--- src/rtl/imm_extend_pipe_pkg.sv ---
// rtl/imm_extend_pipe_pkg.sv - shared constants for the immediate extender
//
// Purpose: extension-mode encodings and the standard shift amounts the decoder
//          uses when scaling branch and word load/store offsets.
package imm_ext_pkg;

  // Extension mode carried with every immediate.
  localparam logic EXT_ZERO = 1'b0;
  localparam logic EXT_SIGN = 1'b1;

  // Standard scaling shifts: branch targets and word LD/ST offsets.
  localparam int SHIFT_BRANCH = 1;
  localparam int SHIFT_WORD   = 1;

endpackage

--- src/rtl/imm_extend_pipe_if.sv ---
// rtl/imm_extend_pipe_if.sv - operand handshake bundle between decoder and extender
//
// Purpose: groups the input (decoder side) and output (operand mux side)
//          valid/ready channels of imm_extend_pipe.
// Signals:
//   in_valid/in_ready  input item handshake
//   in_data            raw instruction field
//   in_msb             index of the field's top bit
//   in_shift           left-shift amount
//   in_mode            EXT_ZERO / EXT_SIGN
//   out_valid/out_ready result handshake
//   out_data           extended and shifted value
//   out_ovf            significant bits lost by the shift
interface imm_extend_pipe_if #(
  parameter int DATA_W    = 16,
  parameter int MAX_SHIFT = 3
);
  import imm_ext_pkg::*;

  localparam int MSB_W   = $clog2(DATA_W);
  localparam int SHIFT_W = $clog2(MAX_SHIFT + 1);

  logic               in_valid;
  logic               in_ready;
  logic [DATA_W-1:0]  in_data;
  logic [MSB_W-1:0]   in_msb;
  logic [SHIFT_W-1:0] in_shift;
  logic               in_mode;
  logic               out_valid;
  logic               out_ready;
  logic [DATA_W-1:0]  out_data;
  logic               out_ovf;

  // Producer/consumer side (decoder and operand mux).
  modport master (
    output in_valid, in_data, in_msb, in_shift, in_mode, out_ready,
    input  in_ready, out_valid, out_data, out_ovf
  );

  // The extender itself.
  modport slave (
    input  in_valid, in_data, in_msb, in_shift, in_mode, out_ready,
    output in_ready, out_valid, out_data, out_ovf
  );

endinterface

--- src/rtl/imm_extend_pipe_ext_core.sv ---
// rtl/imm_extend_pipe_ext_core.sv - combinational mask-and-extend of an immediate field
//
// Purpose: clears bits above msb, then sign-extends from msb when mode is EXT_SIGN.
// Ports:
//   data  in   DATA_W  raw field
//   msb   in   MSB_W   index of the field's top bit
//   mode  in   1       EXT_ZERO / EXT_SIGN
//   ext   out  DATA_W  masked and extended value
module ext_core #(
  parameter int DATA_W = 16
) (
  input  logic [DATA_W-1:0]         data,
  input  logic [$clog2(DATA_W)-1:0] msb,
  input  logic                      mode,
  output logic [DATA_W-1:0]         ext
);
  import imm_ext_pkg::*;

  logic [DATA_W-1:0] mask;
  logic [DATA_W-1:0] field;

  always_comb begin
    // 2 << msb wraps to zero at msb = DATA_W-1, so the subtraction yields all ones.
    mask  = (DATA_W'(2) << msb) - DATA_W'(1);
    field = data & mask;
    if (mode == EXT_SIGN && field[msb]) begin
      ext = field | ({DATA_W{1'b1}} << msb);
    end else begin
      ext = field;
    end
  end

endmodule

--- src/rtl/imm_extend_pipe.sv ---
// rtl/imm_extend_pipe.sv - two-stage pipelined immediate extender with shift and overflow flag
//
// Purpose: stage 1 masks/extends the raw field, stage 2 left-shifts it and flags
//          lost significant bits; valid/ready flow control on both sides.
// Ports:
//   clk    in  rising-edge clock
//   rst    in  asynchronous active-high reset
//   flush  in  synchronous pipeline clear (branch redirect), wins over every advance
//   bus    imm_extend_pipe_if.slave  input and output handshakes
module imm_extend_pipe #(
  parameter int DATA_W    = 16,
  parameter int MAX_SHIFT = 3
) (
  input logic              clk,
  input logic              rst,
  input logic              flush,
  imm_extend_pipe_if.slave bus
);
  import imm_ext_pkg::*;

  localparam int SHIFT_W = $clog2(MAX_SHIFT + 1);

  logic               s1_valid;
  logic [DATA_W-1:0]  s1_ext;
  logic [SHIFT_W-1:0] s1_shift;
  logic               s1_mode;
  logic               s2_valid;
  logic [DATA_W-1:0]  s2_data;
  logic               s2_ovf;

  logic               s2_adv;
  logic               s1_adv;
  logic               accept;
  logic [DATA_W-1:0]  ext_w;
  logic [SHIFT_W-1:0] shift_clamped;
  logic [DATA_W-1:0]  shl;
  logic               ovf_w;

  // Handshake: each stage may refill in the same cycle it drains.
  assign s2_adv       = !s2_valid || bus.out_ready;
  assign s1_adv       = s1_valid && s2_adv;
  assign bus.in_ready = !s1_valid || s2_adv;
  assign accept       = bus.in_valid && bus.in_ready;

  assign bus.out_valid = s2_valid;
  assign bus.out_data  = s2_data;
  assign bus.out_ovf   = s2_ovf;

  ext_core #(.DATA_W(DATA_W)) u_ext_core (
    .data (bus.in_data),
    .msb  (bus.in_msb),
    .mode (bus.in_mode),
    .ext  (ext_w)
  );

  // Out-of-range shift codes only exist when MAX_SHIFT+1 is not a power of two.
  if ((2 ** SHIFT_W) - 1 > MAX_SHIFT) begin : g_clamp
    assign shift_clamped = (bus.in_shift > SHIFT_W'(MAX_SHIFT)) ? SHIFT_W'(MAX_SHIFT)
                                                                : bus.in_shift;
  end else begin : g_no_clamp
    assign shift_clamped = bus.in_shift;
  end

  // Shifting back and comparing detects lost bits: arithmetic for sign mode
  // (top shift+1 bits must agree), logical for zero mode (top shift bits zero).
  always_comb begin
    shl = s1_ext << s1_shift;
    if (s1_mode == EXT_SIGN) begin
      ovf_w = ($signed(shl) >>> s1_shift) != $signed(s1_ext);
    end else begin
      ovf_w = (shl >> s1_shift) != s1_ext;
    end
  end

  always_ff @(posedge clk or posedge rst) begin
    if (rst) begin
      s1_valid <= 1'b0;
      s2_valid <= 1'b0;
    end else if (flush) begin
      s1_valid <= 1'b0;
      s2_valid <= 1'b0;
    end else begin
      // in_ready means stage 1 is empty or leaving, so it just takes in_valid.
      if (bus.in_ready) s1_valid <= bus.in_valid;
      if (s2_adv)       s2_valid <= s1_valid;
    end
  end

  // Data registers are left untouched by flush; only the valids are cleared.
  always_ff @(posedge clk or posedge rst) begin
    if (rst) begin
      s1_ext   <= '0;
      s1_shift <= '0;
      s1_mode  <= EXT_ZERO;
    end else if (accept && !flush) begin
      s1_ext   <= ext_w;
      s1_shift <= shift_clamped;
      s1_mode  <= bus.in_mode;
    end
  end

  always_ff @(posedge clk or posedge rst) begin
    if (rst) begin
      s2_data <= '0;
      s2_ovf  <= 1'b0;
    end else if (s1_adv && !flush) begin
      s2_data <= shl;
      s2_ovf  <= ovf_w;
    end
  end

endmodule

--- src/flat_wrapper.sv ---
// flat-port wrapper written by rule: the top's interface ports become plain ports
module imm_extend_pipe_flat import imm_ext_pkg::*;
#(
  parameter int DATA_W    = 16,
  parameter int MAX_SHIFT = 3
)
  (clk, rst, flush, bus_in_valid, bus_in_data, bus_in_msb, bus_in_shift, bus_in_mode, bus_out_ready, bus_in_ready, bus_out_valid, bus_out_data, bus_out_ovf);
  imm_extend_pipe_if #(.DATA_W(DATA_W), .MAX_SHIFT(MAX_SHIFT)) bus_i ();
  input logic clk;
  input logic rst;
  input logic flush;
  input wire logic [$bits(bus_i.in_valid)-1:0] bus_in_valid;
  input wire logic [$bits(bus_i.in_data)-1:0] bus_in_data;
  input wire logic [$bits(bus_i.in_msb)-1:0] bus_in_msb;
  input wire logic [$bits(bus_i.in_shift)-1:0] bus_in_shift;
  input wire logic [$bits(bus_i.in_mode)-1:0] bus_in_mode;
  input wire logic [$bits(bus_i.out_ready)-1:0] bus_out_ready;
  output wire logic [$bits(bus_i.in_ready)-1:0] bus_in_ready;
  output wire logic [$bits(bus_i.out_valid)-1:0] bus_out_valid;
  output wire logic [$bits(bus_i.out_data)-1:0] bus_out_data;
  output wire logic [$bits(bus_i.out_ovf)-1:0] bus_out_ovf;
  assign bus_i.in_valid = bus_in_valid;
  assign bus_i.in_data = bus_in_data;
  assign bus_i.in_msb = bus_in_msb;
  assign bus_i.in_shift = bus_in_shift;
  assign bus_i.in_mode = bus_in_mode;
  assign bus_i.out_ready = bus_out_ready;
  assign bus_in_ready = bus_i.in_ready;
  assign bus_out_valid = bus_i.out_valid;
  assign bus_out_data = bus_i.out_data;
  assign bus_out_ovf = bus_i.out_ovf;
  imm_extend_pipe #(.DATA_W(DATA_W), .MAX_SHIFT(MAX_SHIFT)) u_core (.clk(clk), .rst(rst), .flush(flush), .bus(bus_i));
endmodule
--- config.mk ---
export PLATFORM = asap7
export DESIGN_NAME = imm_extend_pipe_flat
export DESIGN_NICKNAME = d
export VERILOG_FILES = /design/src/rtl/imm_extend_pipe_pkg.sv /design/src/rtl/imm_extend_pipe_if.sv /design/src/rtl/imm_extend_pipe_ext_core.sv /design/src/rtl/imm_extend_pipe.sv /design/src/flat_wrapper.sv
export SDC_FILE = /design/constraint.sdc
export NUM_CORES = 1
export LEC_CHECK = 0
export BUFFER_PORTS_ARGS = -buffer_cell BUFx2_ASAP7_75t_R
export CORE_ASPECT_RATIO = 1.75
export CORE_MARGIN = 0.5
export CORE_UTILIZATION = 62
export CORNER = BC
export DETAILED_ROUTE_END_ITERATION = 6
export PLACE_DENSITY = 0.87
export SLEW_MARGIN = 20
export SYNTH_ARGS = -nofsm -noshare
export SYNTH_HDL_FRONTEND = slang
export SYNTH_SLANG_ARGS = --single-unit
--- constraint.sdc ---
# times in ps, capacitances in fF
create_clock -name clk -period 255 [get_ports clk]
set_input_delay 25.5 -clock clk [delete_from_list [all_inputs] [get_ports clk]]
set_output_delay 25.5 -clock clk [all_outputs]
set_load 1 [all_outputs]
==> results of run 1 <==
## cells in the final DEF (no fill, tap or decap), types with 10 or more instances in the layout
cell type	n
NAND2x1	21
OA21x2	21
AO21x2	10
OA211x2	37
BUFx2	53
INVx1	48
AO21x1	30
TIEHIx1	38
DFFASRHQNx1	38
OR3x1	17
AND3x1	12
## worst max path at each step
stage,startpoint,endpoint,slack [ps]
after floorplan,u_core.bus.out_valid,u_core.s1_ext[4],71
after global placement,u_core.bus.out_valid,u_core.s1_ext[4],57
after detailed placement,bus_in_msb[1],u_core.s1_ext[15],54
after CTS,u_core.bus.out_valid,u_core.s1_ext[4],53
after global routing,u_core.bus.out_valid,u_core.s1_ext[4],45
final,u_core.bus.out_valid,u_core.s1_ext[4],49
## stage by stage
step                hold slack, ps  area [sq um]
floorplan                     19.5          40.8
detailed placement            34.8          45.1
global placement              34.1          45.1
CTS                           4.79          45.8
global route                  5.49          45.8
finish                        4.15          45.8
## worst max-delay path, delay by kind of cell, from the launching register on
family | cells | cell delay [ps]
compound gates | 3 | 76
simple gates | 2 | 71
flops | 1 | 53
## registers in the layout, summed over array words and instances, names as in the netlist
register              flops
u_core.s1_valid           1
u_core.s1_mode            1
u_core.bus.out_ovf        1
u_core.s1_shift           2
u_core.bus.out_valid      1
u_core.s1_ext            16
u_core.bus.out_data      16
## final cells by class
type	instances	area, sq um	area share, %
Sequential cell	38	14.4	31.5
Clock buffer	6	0.539	1.18
Multi-Input combinational cell	201	20.8	45.5
Tap cell	76	2.22	4.84
Inverter	48	2.10	4.59
Tie cell	38	1.66	3.63
Timing Repair Buffer	54	4.02	8.80
## per-layer routing
| layer | share of wire (%) | track usage [%] |
|---|---|---|
| M3 | 57 | 25.1 |
| M4 | 6.1 | 2.28 |
| M7 | 0 | 0 |
| M6 | 0 | 0 |
| M2 | 32 | 20.3 |
| M5 | 4.2 | 4.94 |
## cells by family after synthesis
family	after synthesis	share of synthesized area, %
AO/OA/AOI/OAI	112	31.8
buffers and inverters	71	10.1
other	1	0.112
flip-flops	38	36.7
AND/OR/NAND/NOR	89	21.2
## where the power goes
part	total, mW	internal (mW)	switching (mW)
registers	0.283	0.249	0.0344
clock network	0.109	0.0441	0.0646
logic	0.292	0.160	0.132
total	0.684	0.453	0.231
## repair_timing
item / in CTS / in global routing
gates resized for setup: 0 / 0
endpoints found under the hold margin: 1 / 0
hold buffers: 2 / 0
==> metrics.md, run 1 <==
| Metric | Value |
|---|---|
| Outcome | finished clean |
| Clk pin slew, worst setup/hold paths | 23 ps |
| DRT iter0 DRCs | 84 |
| Slew margin rel. | approximately two thirds |
| Filler cells | 352 |
| WP data arrival | roughly 240 ps |
| Tot Pwr | 0.684 mW |
| Antenna cells | 0 |
| R2R setup slack | 49 ps |
| Clk sinks | 38 |
| Number of global-route vias before repair | 2858 |
| Critical Path Source Type | flip-flop |
| CP Cell Sequence | OR3x1 > AND3x2 > OA211x2 > AO21x1 > AO21x2 |
| TritonCTS Buffers | 5 |
| Most frequent cell after synthesis | INVx1 |
| Max FO, Critical Path | 27 |
| Synth unique cells | 31 |
| M3 wire length | around 380 microns |
| Via-per-instance ratio | 6.51 |
| Die ar. | between 80 and 90 sq um |
| Ys async rst share | 100% |
| R2R cell count | 5 |
| Gate Count Post-Synth | 311 |
| Port bufs | 46 |
| Final WS setup | approximately 50 ps |
| Top-area cell type share of the netlist area | 36.7% |
| Worst stage delay on the critical path | 53 ps |
| Synth cell count leaders | INVx1, DFFASRHQNx1, OA211x2 |
| Core area | 60.9 sq um |
| GP Congestion | 0.594 |
| Place WS | 53.9 ps |
| Layout cell share with drive strength beyond 1 | 39.2% |
| Tcrit/Tclk final | 80.8% |
| Vias | 2999 |
| H-tree lvl count | 2 |
| Sequential area share after synthesis | 36.7% |
| First-pass GRT wire length | 1.15 mm |
| Wire per inst | 1.46 microns |
| Ys flop type | DFFASRHQNx1 |
| P_leak | 22.4 nW |
| Fmax | 4850 MHz |
| Layout Cells excl Fill | 461 |
| Critical path's slowest cell | DFFASRHQNx1 |
| Root Driver | BUFx2 |
| Synthesis warning total | 1 |
| Setup TNS | 0 ps |
| Worst-Margin Slew | 106 ps |
| Routed M4 length | 41 microns |
| Setup Fix Bufs, Post-CTS | 0 |
| Worst reg2reg endpoint | u_core.s1_ext[4] |
| Minimum clock period | 206 ps |
| Maximum vdd drop | 0.00300 V |
| RSZ-0062 raised after global routing | no |
| Maximum clock path buffer count | 2 |
| Seq cells post-synth | 38 |
| Synthesized area | ~39 sq um |
| Type of the tightest min-delay check | input pin to async pin |
| Die extent in x | 7.01 microns |
| Critical path class | flip-flop to flip-flop |
| Max Slew Vio Count | 0 |
| # rows | 38 |
| Area leader, netlist | DFFASRHQNx1 |
| Hold Violations, Final | 0 |
| Post-DP HPWL | 547 microns |
| Critical R2R Launch | u_core.bus.out_valid |
| Largest net degree at the start of global routing | 28 |
| Max-Cap Viols | 0 |
| Global Route Usage Sum | between 10% and 20% |
| # DRC | 0 |
| Clock Skew | 3.34 ps |
| Top post-synthesis cells by area | DFFASRHQNx1, OA211x2, AO21x1 |
| Die height | 11.5 microns |
| Synth-to-layout area growth | 16.7% |
| Clock Latency Late Sink | 38 ps |
| Layout Utilization | 75.1% |
| Post-route ant nets | 0 |
| CTS tree | built |
| Placed cells | 453 |
| Setup Viol. Count Final | 0 |
| Initial Util | 64.4% |
| TritonRoute pass-1 iters | 4 |
| Nets | 414 |
| Total grt overflow | 0 |
| M2 WL | 216 microns |
| Avg Synthesized Cell Area | 0.126 sq um |
| Cell area power density | 14900 nW/um^2 |
| Worst Path Required | around 290 ps |
| I/O pin total | 47 |
| CP Capture Type | flip-flop |
| Wirelength, routed | 671 microns |
(Power assumes the default switching activity.)
==> inputs of run 2 (changes only) <==
- CORE_UTILIZATION: 62 -> 58
- PLACE_DENSITY: 0.87 -> 0.82
- clock period: 255 -> 210 ps (I/O delays scaled with it)
==> metrics.md, run 2 (synthesis results as in run 1) <==
| Metric | Value |
|---|---|
| Hold Violations, Final | 0 (unchanged) |
| Wirelength, routed | 668 microns (-0.45%) |
| Largest net degree at the start of global routing | 39 (+39%) |
| P_leak | 23.5 nW (+5.2%) |
| GP Congestion | 0.585 (-1.6%) |
| Via-per-instance ratio | 6.35 (-2.4%) |
| Worst-Margin Slew | 86.3 ps (-19.7 ps) |
| RSZ-0062 raised after global routing | no |
| WP buf/inv | 0 (unchanged) |
| Maximum clock path buffer count | 2 (unchanged) |
| Die ar. | 85.7 sq um (+6.1%) |
| Max FO, Critical Path | 23 (-15%) |
| Port bufs | 46 (unchanged) |
| Worst Path Required | 250 ps (-43 ps) |
| Fmax | 5180 MHz (+6.8%) |
| Slew margin rel. | 73.0% (+6.2 points) |
| R2R setup slack | 17 ps (-32 ps) |
| Critical path's slowest cell | DFFASRHQNx1 |
| Critical Path Source Type | flip-flop |
| Global Route Usage Sum | 10.6% (-0.22 points) |
| Vias | 3003 (+0.13%) |
| Antenna cells | 0 (unchanged) |
| Minimum clock period | 193 ps (-13.1 ps) |
| Worst Hold End | u_core.s1_ext[15] |
| Tcrit/Tclk final | 91.9% (+11 points) |
| First-pass GRT wire length | 1.15 mm (+0.17%) |
| TritonCTS Buffers | 5 (unchanged) |
| Switch share | 31.8% (-2.0 points) |
| Die extent in x | 7.22 microns (+2.9%) |
| Number of global-route vias before repair | 2798 (-2.1%) |
| Clk network pwr share | 23.2% (+7.3 points) |
| Maximum vdd drop | 0.00478 V (+59%) |
| Critical path class | flip-flop to flip-flop |
| Synth-to-layout area growth | 19.9% |
| Hold Path Depth | 3 |
| Clk sinks | 38 (unchanged) |
| Placed cells | 462 (+2.0%) |
| Setup Viol. Count Final | 0 (unchanged) |
| Wire per inst | 1.41 microns (-3.0%) |
| Cell area power density | 19400 nW/um^2 (+30%) |
| # DRC | 0 (unchanged) |
| Top delay family on crit path | compound AO/OA/AOI/OAI gates |
| R2R cell count | 5 (unchanged) |
| I/O pin total | 47 (unchanged) |
| Setup Fix Bufs, Post-CTS | 0 (unchanged) |
| Worst stage delay on the critical path | 47 ps (-6 ps) |
| TritonRoute pass-1 iters | 4 (unchanged) |
| Clk pin slew, worst setup/hold paths | 18 ps (-5 ps) |
| # rows | 40 (+5.3%) |
| CP Capture Type | flip-flop |
| Root Driver | BUFx4 |
| Max-Cap Viols | 0 (unchanged) |
| Total grt overflow | 0 (unchanged) |
| Layout Cells excl Fill | 473 (+2.6%) |
| Sequential cell fraction of total power | 37.0% (-4.4 points) |
| Nets | 420 (+1.4%) |
| P_sw | 0.290 mW (+26%) |
| CP Cell Sequence | OR3x1 > AND3x2 > OA211x2 > AO21x1 > AO21x2 |
| Worst reg2reg endpoint | u_core.s1_ext[4] |
| Outcome | finished clean |
| WP data arrival | 233 ps (-11 ps) |
| Crit path depth | 5 (unchanged) |
| Most frequent cells in the layout | BUFx2, INVx1, DFFASRHQNx1, TIEHIx1, OA211x2 |
| Hold path start | bus_in_data[15] |
| Post-route ant nets | 0 (unchanged) |
| CTS tree | built |
| Initial Util | 59.0% (-5.4 points) |
| Clock Skew | 2.98 ps (-0.363 ps) |
| Setup TNS | 0 ps (unchanged) |
| Logic gate share of total power | 39.8% (-2.9 points) |
| P_int | 0.624 mW (+38%) |
| Critical R2R Launch | u_core.s1_valid |
| Clock Latency Late Sink | 42 ps (+4 ps) |
| DRT iter0 DRCs | 94 (+12%) |
| Layout cell share with drive strength beyond 1 | 40.5% (+1.2 points) |
| Post-DP HPWL | 550 microns (+0.64%) |
| Max Slew Vio Count | 0 (unchanged) |
| H-tree lvl count | 2 (unchanged) |
| Type of the tightest min-delay check | input pin to flip-flop |
| Core area | 66.5 sq um (+9.1%) |
| Die height | 11.9 microns (+3.1%) |
| Commonest non-fill, non-tap cell in the layout | BUFx2 |
-- run 2: cell types whose count changed in the layout (fill, tap and decap cells not counted), sizes merged --
cell / before / now
BUF: 60 / 67
INV: 48 / 49
-- run 2: final cells by class --
| cell class | count | area (sq um) |
|---|---|---|
| clock buffers | 7 | 0.977 |
| inverters | 48 | 2.10 |
| well taps | 80 | 2.33 |
| fillers | 395 | 19.5 |
| clock inverters | 1 | 0.0729 |
| repair buffers | 60 | 4.65 |
| flip-flops and latches | 38 | 14.4 |
| multi-input cells | 201 | 20.8 |
| tie cells | 38 | 1.66 |
-- run 2: metal layers --
metal / share of wire [%] / wire length (microns) / global-route usage [%] / up-vias
M1: - / - / - / 1206
M2: 31 / 205 / 20.4 / 1615
M3: 59 / 393 / 25.0 / 152
M4: 6.1 / 41 / 1.92 / 30
M5: 4.0 / 27 / 4.18 / 0
M6: 0 / 0 / 0 / 0
M7: 0 / 0 / 0 / -
-- run 2: how the worst max path moves through the flow --
stage | start | endpoint | slack, ps
floorplan | u_core.bus.out_valid | u_core.s1_ext[4] | 26
global placement | bus_in_msb[0] | u_core.s1_ext[15] | 19
detailed placement | bus_in_msb[0] | u_core.s1_ext[15] | 15
CTS | u_core.s1_valid | u_core.s1_ext[4] | 20
global route | u_core.s1_valid | u_core.s1_ext[4] | 12
finish | u_core.s1_valid | u_core.s1_ext[4] | 17
-- run 2: worst reg2reg max path: cells and delay by family (launching register included) --
| family | cells | stage delay, ps |
|---|---|---|
| simple gates | 2 | 67 |
| compound gates | 3 | 76 |
| flops | 1 | 47 |
-- run 2: timing repair --
item / in CTS / in global routing
hold buffers: 3 / 0
hold endpoints to repair: 1 / 0
resized for setup: 0 / 0
endpoints found under the setup margin: 0 / 0
-- run 2: power by group through the flow --
stage                     Sequential [mW]  Clock, mW  Combinational [mW]
after floorplan                     0.339          0               0.298
after global placement              0.344          0               0.359
after detailed placement            0.345          0               0.363
after CTS                           0.339      0.214               0.365
after global routing                0.342      0.221               0.384
final                               0.338      0.212               0.364
-- run 2: through the flow --
step / utilization [%] / worst slack (ps) / power [mW] / hold slack (ps) / cell area, sq um
2_1_floorplan: - / 26.2 / 0.637 / 15.0 / 40.8
3_3_place_gp: 68.8 / 18.7 / 0.703 / 29.6 / 45.7
3_5_place_dp: 68.8 / 15.4 / 0.708 / 30.0 / 45.7
4_1_cts: 70.7 / 19.6 / 0.918 / 1.62 / 47.0
5_1_grt: 70.7 / 12.5 / 0.947 / 1.02 / 47.0
6_report: 70.7 / 16.9 / 0.914 / 1.46 / 47.0
==> inputs of run 3 (changes only) <==
- CORE_UTILIZATION: 58 -> 35
- PLACE_DENSITY: 0.82 -> unset
- SYNTH_HIERARCHICAL: unset -> 1
- SYNTH_MINIMUM_KEEP_SIZE: unset -> 0
==> metrics.md, run 3 <==
| Metric | Value |
|---|---|
| Adder-Cell Fraction of Synth Area | 0% (unchanged) |
| Via-per-instance ratio | 5.80 (-8.6%) |
| Setup Viol. Count Final | 0 (unchanged) |
| Tcrit/Tclk final | 85.8% (-6.1 points) |
| Max FO, Critical Path | 37 (+61%) |
| Global Route Usage Sum | 6.66% (-4.0 points) |
| Post-synthesis compound-gate area fraction | 29.7% (-2.1 points) |
| Core area | 113 sq um (+70%) |
| Simple logic cell fraction of the synthesized area | 22.5% (+1.2 points) |
| I/O pin total | 47 (unchanged) |
| Post-DP HPWL | 562 microns (+2.1%) |
| Ys flop type | DFFASRHQNx1 |
| Die ar. | 138 sq um (+61%) |
| Outcome | finished clean |
| Most frequent cell after synthesis | INVx1 |
| Avg Synthesized Cell Area | 0.129 sq um (+2.0%) |
| Hold Path Depth | 2 (-1) |
| Type of the tightest min-delay check | input pin to flip-flop |
| # rows | 52 (+30%) |
| Die height | 15.2 microns (+28%) |
| CP startpoint | u_core/s1_shift[0] |
| TritonCTS Buffers | 5 (unchanged) |
| Largest net degree at the start of global routing | 39 (unchanged) |
| Gate Count Post-Synth | 313 (+0.64%) |
| Maximum clock path buffer count | 2 (unchanged) |
| Initial Util | 35.6% (-23 points) |
| Port bufs | 46 (unchanged) |
| P_int | 0.600 mW (-3.8%) |
| Hold Violations, Final | 0 (unchanged) |
| Wire per inst | 1.39 microns (-1.8%) |
| Post-route ant nets | 0 (unchanged) |
| WP data arrival | 207 ps (-25 ps) |
| First-pass GRT wire length | 1.19 mm (+2.9%) |
| Area leader, netlist | DFFASRHQNx1 |
| Ys async rst share | 100% (unchanged) |
| Synthesis warning total | 34 (+33) |
| Antenna cells | 0 (unchanged) |
| Final hold slack | 1.94 ps (+0.476 ps) |
| CP Capture Type | flip-flop |
| Clk network pwr share | 18.0% (-5.2 points) |
| GP Congestion | 0.531 (-9.2%) |
| Critical R2R Launch | u_core/s1_shift[0] |
| Top post-synthesis cells by area | DFFASRHQNx1, OA21x2, NAND2x1 |
| PostCTS Resize Cnt | 0 (unchanged) |
| Root Driver | BUFx4 |
| Critical path class | flip-flop to flip-flop |
| TritonRoute pass-1 iters | 4 (unchanged) |
| Synth cell count leaders | INVx1, NAND2x1, OA21x2 |
| Seq cells post-synth | 38 (unchanged) |
| DRT iter0 DRCs | 58 (-38%) |
| Worst reg2reg endpoint | u_core/bus.out_data[2] |
| Setup TNS | 0 ps (unchanged) |
| Worst Path Required | 237 ps (-12 ps) |
| Worst-Margin Slew | 88.8 ps (+2.54 ps) |
| Largest family of logic cells by synthesized area | compound AO/OA/AOI/OAI gates |
| Synthesized area | 40.3 sq um (+2.6%) |
| Hold path start | bus_in_mode |
| R2R setup slack | 30 ps (+13 ps) |
| Switch share | 32.3% (+0.51 points) |
| Maximum vdd drop | 0.00367 V (-23%) |
| R2R cell count | 5 (unchanged) |
| Clk pin slew, worst setup/hold paths | 16 ps (-2 ps) |
| Top-area cell type share of the netlist area | 35.8% (-0.94 points) |
| Worst Hold End | u_core/s1_mode |
| Wirelength, routed | 700 microns (+4.8%) |
| Sequential cell fraction of total power | 40.5% (+3.5 points) |
| # DRC | 0 (unchanged) |
| Logic gate share of total power | 41.5% (+1.7 points) |
| Fmax | 5550 MHz (+7.1%) |
| Xor/xnor share of the synthesized area | 0.398% (+0.40 points) |
| Vias | 2931 (-2.4%) |
| Max-Cap Viols | 0 (unchanged) |
| P_leak | 24.3 nW (+3.4%) |
| RSZ-0062 raised after global routing | no |
| Clock Skew | 2.32 ps (-0.656 ps) |
| Total grt overflow | 0 (unchanged) |
| Setup Fix Bufs, Post-CTS | 0 (unchanged) |
| CTS tree | built |
| Clock Latency Late Sink | 41 ps (about the same) |
| Minimum clock period | 180 ps (-12.9 ps) |
| Layout cell share with drive strength beyond 1 | 41.9% (+1.4 points) |
| Number of global-route vias before repair | 2843 (+1.6%) |
| Synth-to-layout area growth | 20.2% |
| Die extent in x | 9.11 microns (+26%) |
| H-tree lvl count | 2 (unchanged) |
| Cell area power density | 18300 nW/um^2 (-5.9%) |
| Max Slew Vio Count | 0 (unchanged) |
| Commonest non-fill, non-tap cell in the layout | BUFx2 |
| P_sw | 0.286 mW (-1.5%) |
| Most frequent cells in the layout | BUFx2, INVx1, NAND2x1 |
| Clk sinks | 38 (unchanged) |
| Nets | 430 (+2.4%) |
| Critical Path Source Type | flip-flop |
| Synth unique cells | 32 (+3.2%) |
| Slew margin rel. | 72.2% (-0.79 points) |
| Sequential area share after synthesis | 35.8% (-0.94 points) |
==> run 3: worst max path at each step <==
stage / cells past startpoint / to
finish: 5 / u_core/bus.out_data[2]
global route: 5 / u_core/bus.out_data[2]
CTS: 5 / u_core/bus.out_data[2]
detailed placement: 8 / u_core/s1_ext[13]
global placement: 8 / u_core/s1_ext[13]
floorplan: 9 / u_core/s1_ext[13]
==> run 3: critical path, stage by stage, from the launching register on <==
cell	delay, ps
DFFASRHQNx1	43
BUFx6f	21
INVx1	26
OR3x1	24
OA211x2	27
AOI21x1	10
==> run 3: cell type report <==
cell class	count	area (sq um)
clock buffers	6	0.685
fillers	632	64.6
inverters	45	1.97
multi-input cells	204	21.2
flip-flops and latches	38	14.4
well taps	104	3.03
tie cells	38	1.66
repair buffers	70	5.48
==> run 3: what timing repair did <==
item                       in CTS  in global routing
hold endpoints to repair        4                  0
hold buffers                    6                  0
setup endpoints to repair       0                  0
==> run 3: power by group through the flow <==
stage                     Clock [mW]  Combinational [mW]  Sequential [mW]
after floorplan                    0               0.306            0.359
after global placement             0               0.365            0.365
after detailed placement           0               0.367            0.365
after CTS                      0.163               0.370            0.359
after global routing           0.169               0.387            0.362
final                          0.160               0.367            0.359
==> run 3: logic make-up (layout without fill, tap and decap cells) <==
group,count (synthesis),count (layout)
compound gates,106,106
other cells,1,38
xor+xnor,1,1
buf+inv,70,121
flops,38,38
simple gates,97,97
==> run 3: per-stage QoR <==
stage | area [sq um] | power, mW | std cells | setup WS (ps) | utilization (%)
2_1_floorplan | 41.9 | 0.665 | 350 | 15.8 | -
3_3_place_gp | 47.3 | 0.730 | 493 | 2.81 | 41.8
3_5_place_dp | 47.3 | 0.732 | 493 | 0.908 | 41.8
4_1_cts | 48.4 | 0.893 | 505 | 35.2 | 42.8
5_1_grt | 48.4 | 0.918 | 505 | 29.0 | 42.8
6_report | 48.4 | 0.886 | 505 | 29.8 | 42.8
==> run 3: metal layers <==
layer | vias to the layer above | wire (microns) | track usage (%)
M6 | 0 | 0 | 0
M2 | 1594 | 251 | 12.9
M7 | - | 0 | 0
M4 | 22 | 28 | 1.09
M1 | 1215 | - | -
M3 | 100 | 396 | 15.5
M5 | 0 | 23 | 2.37
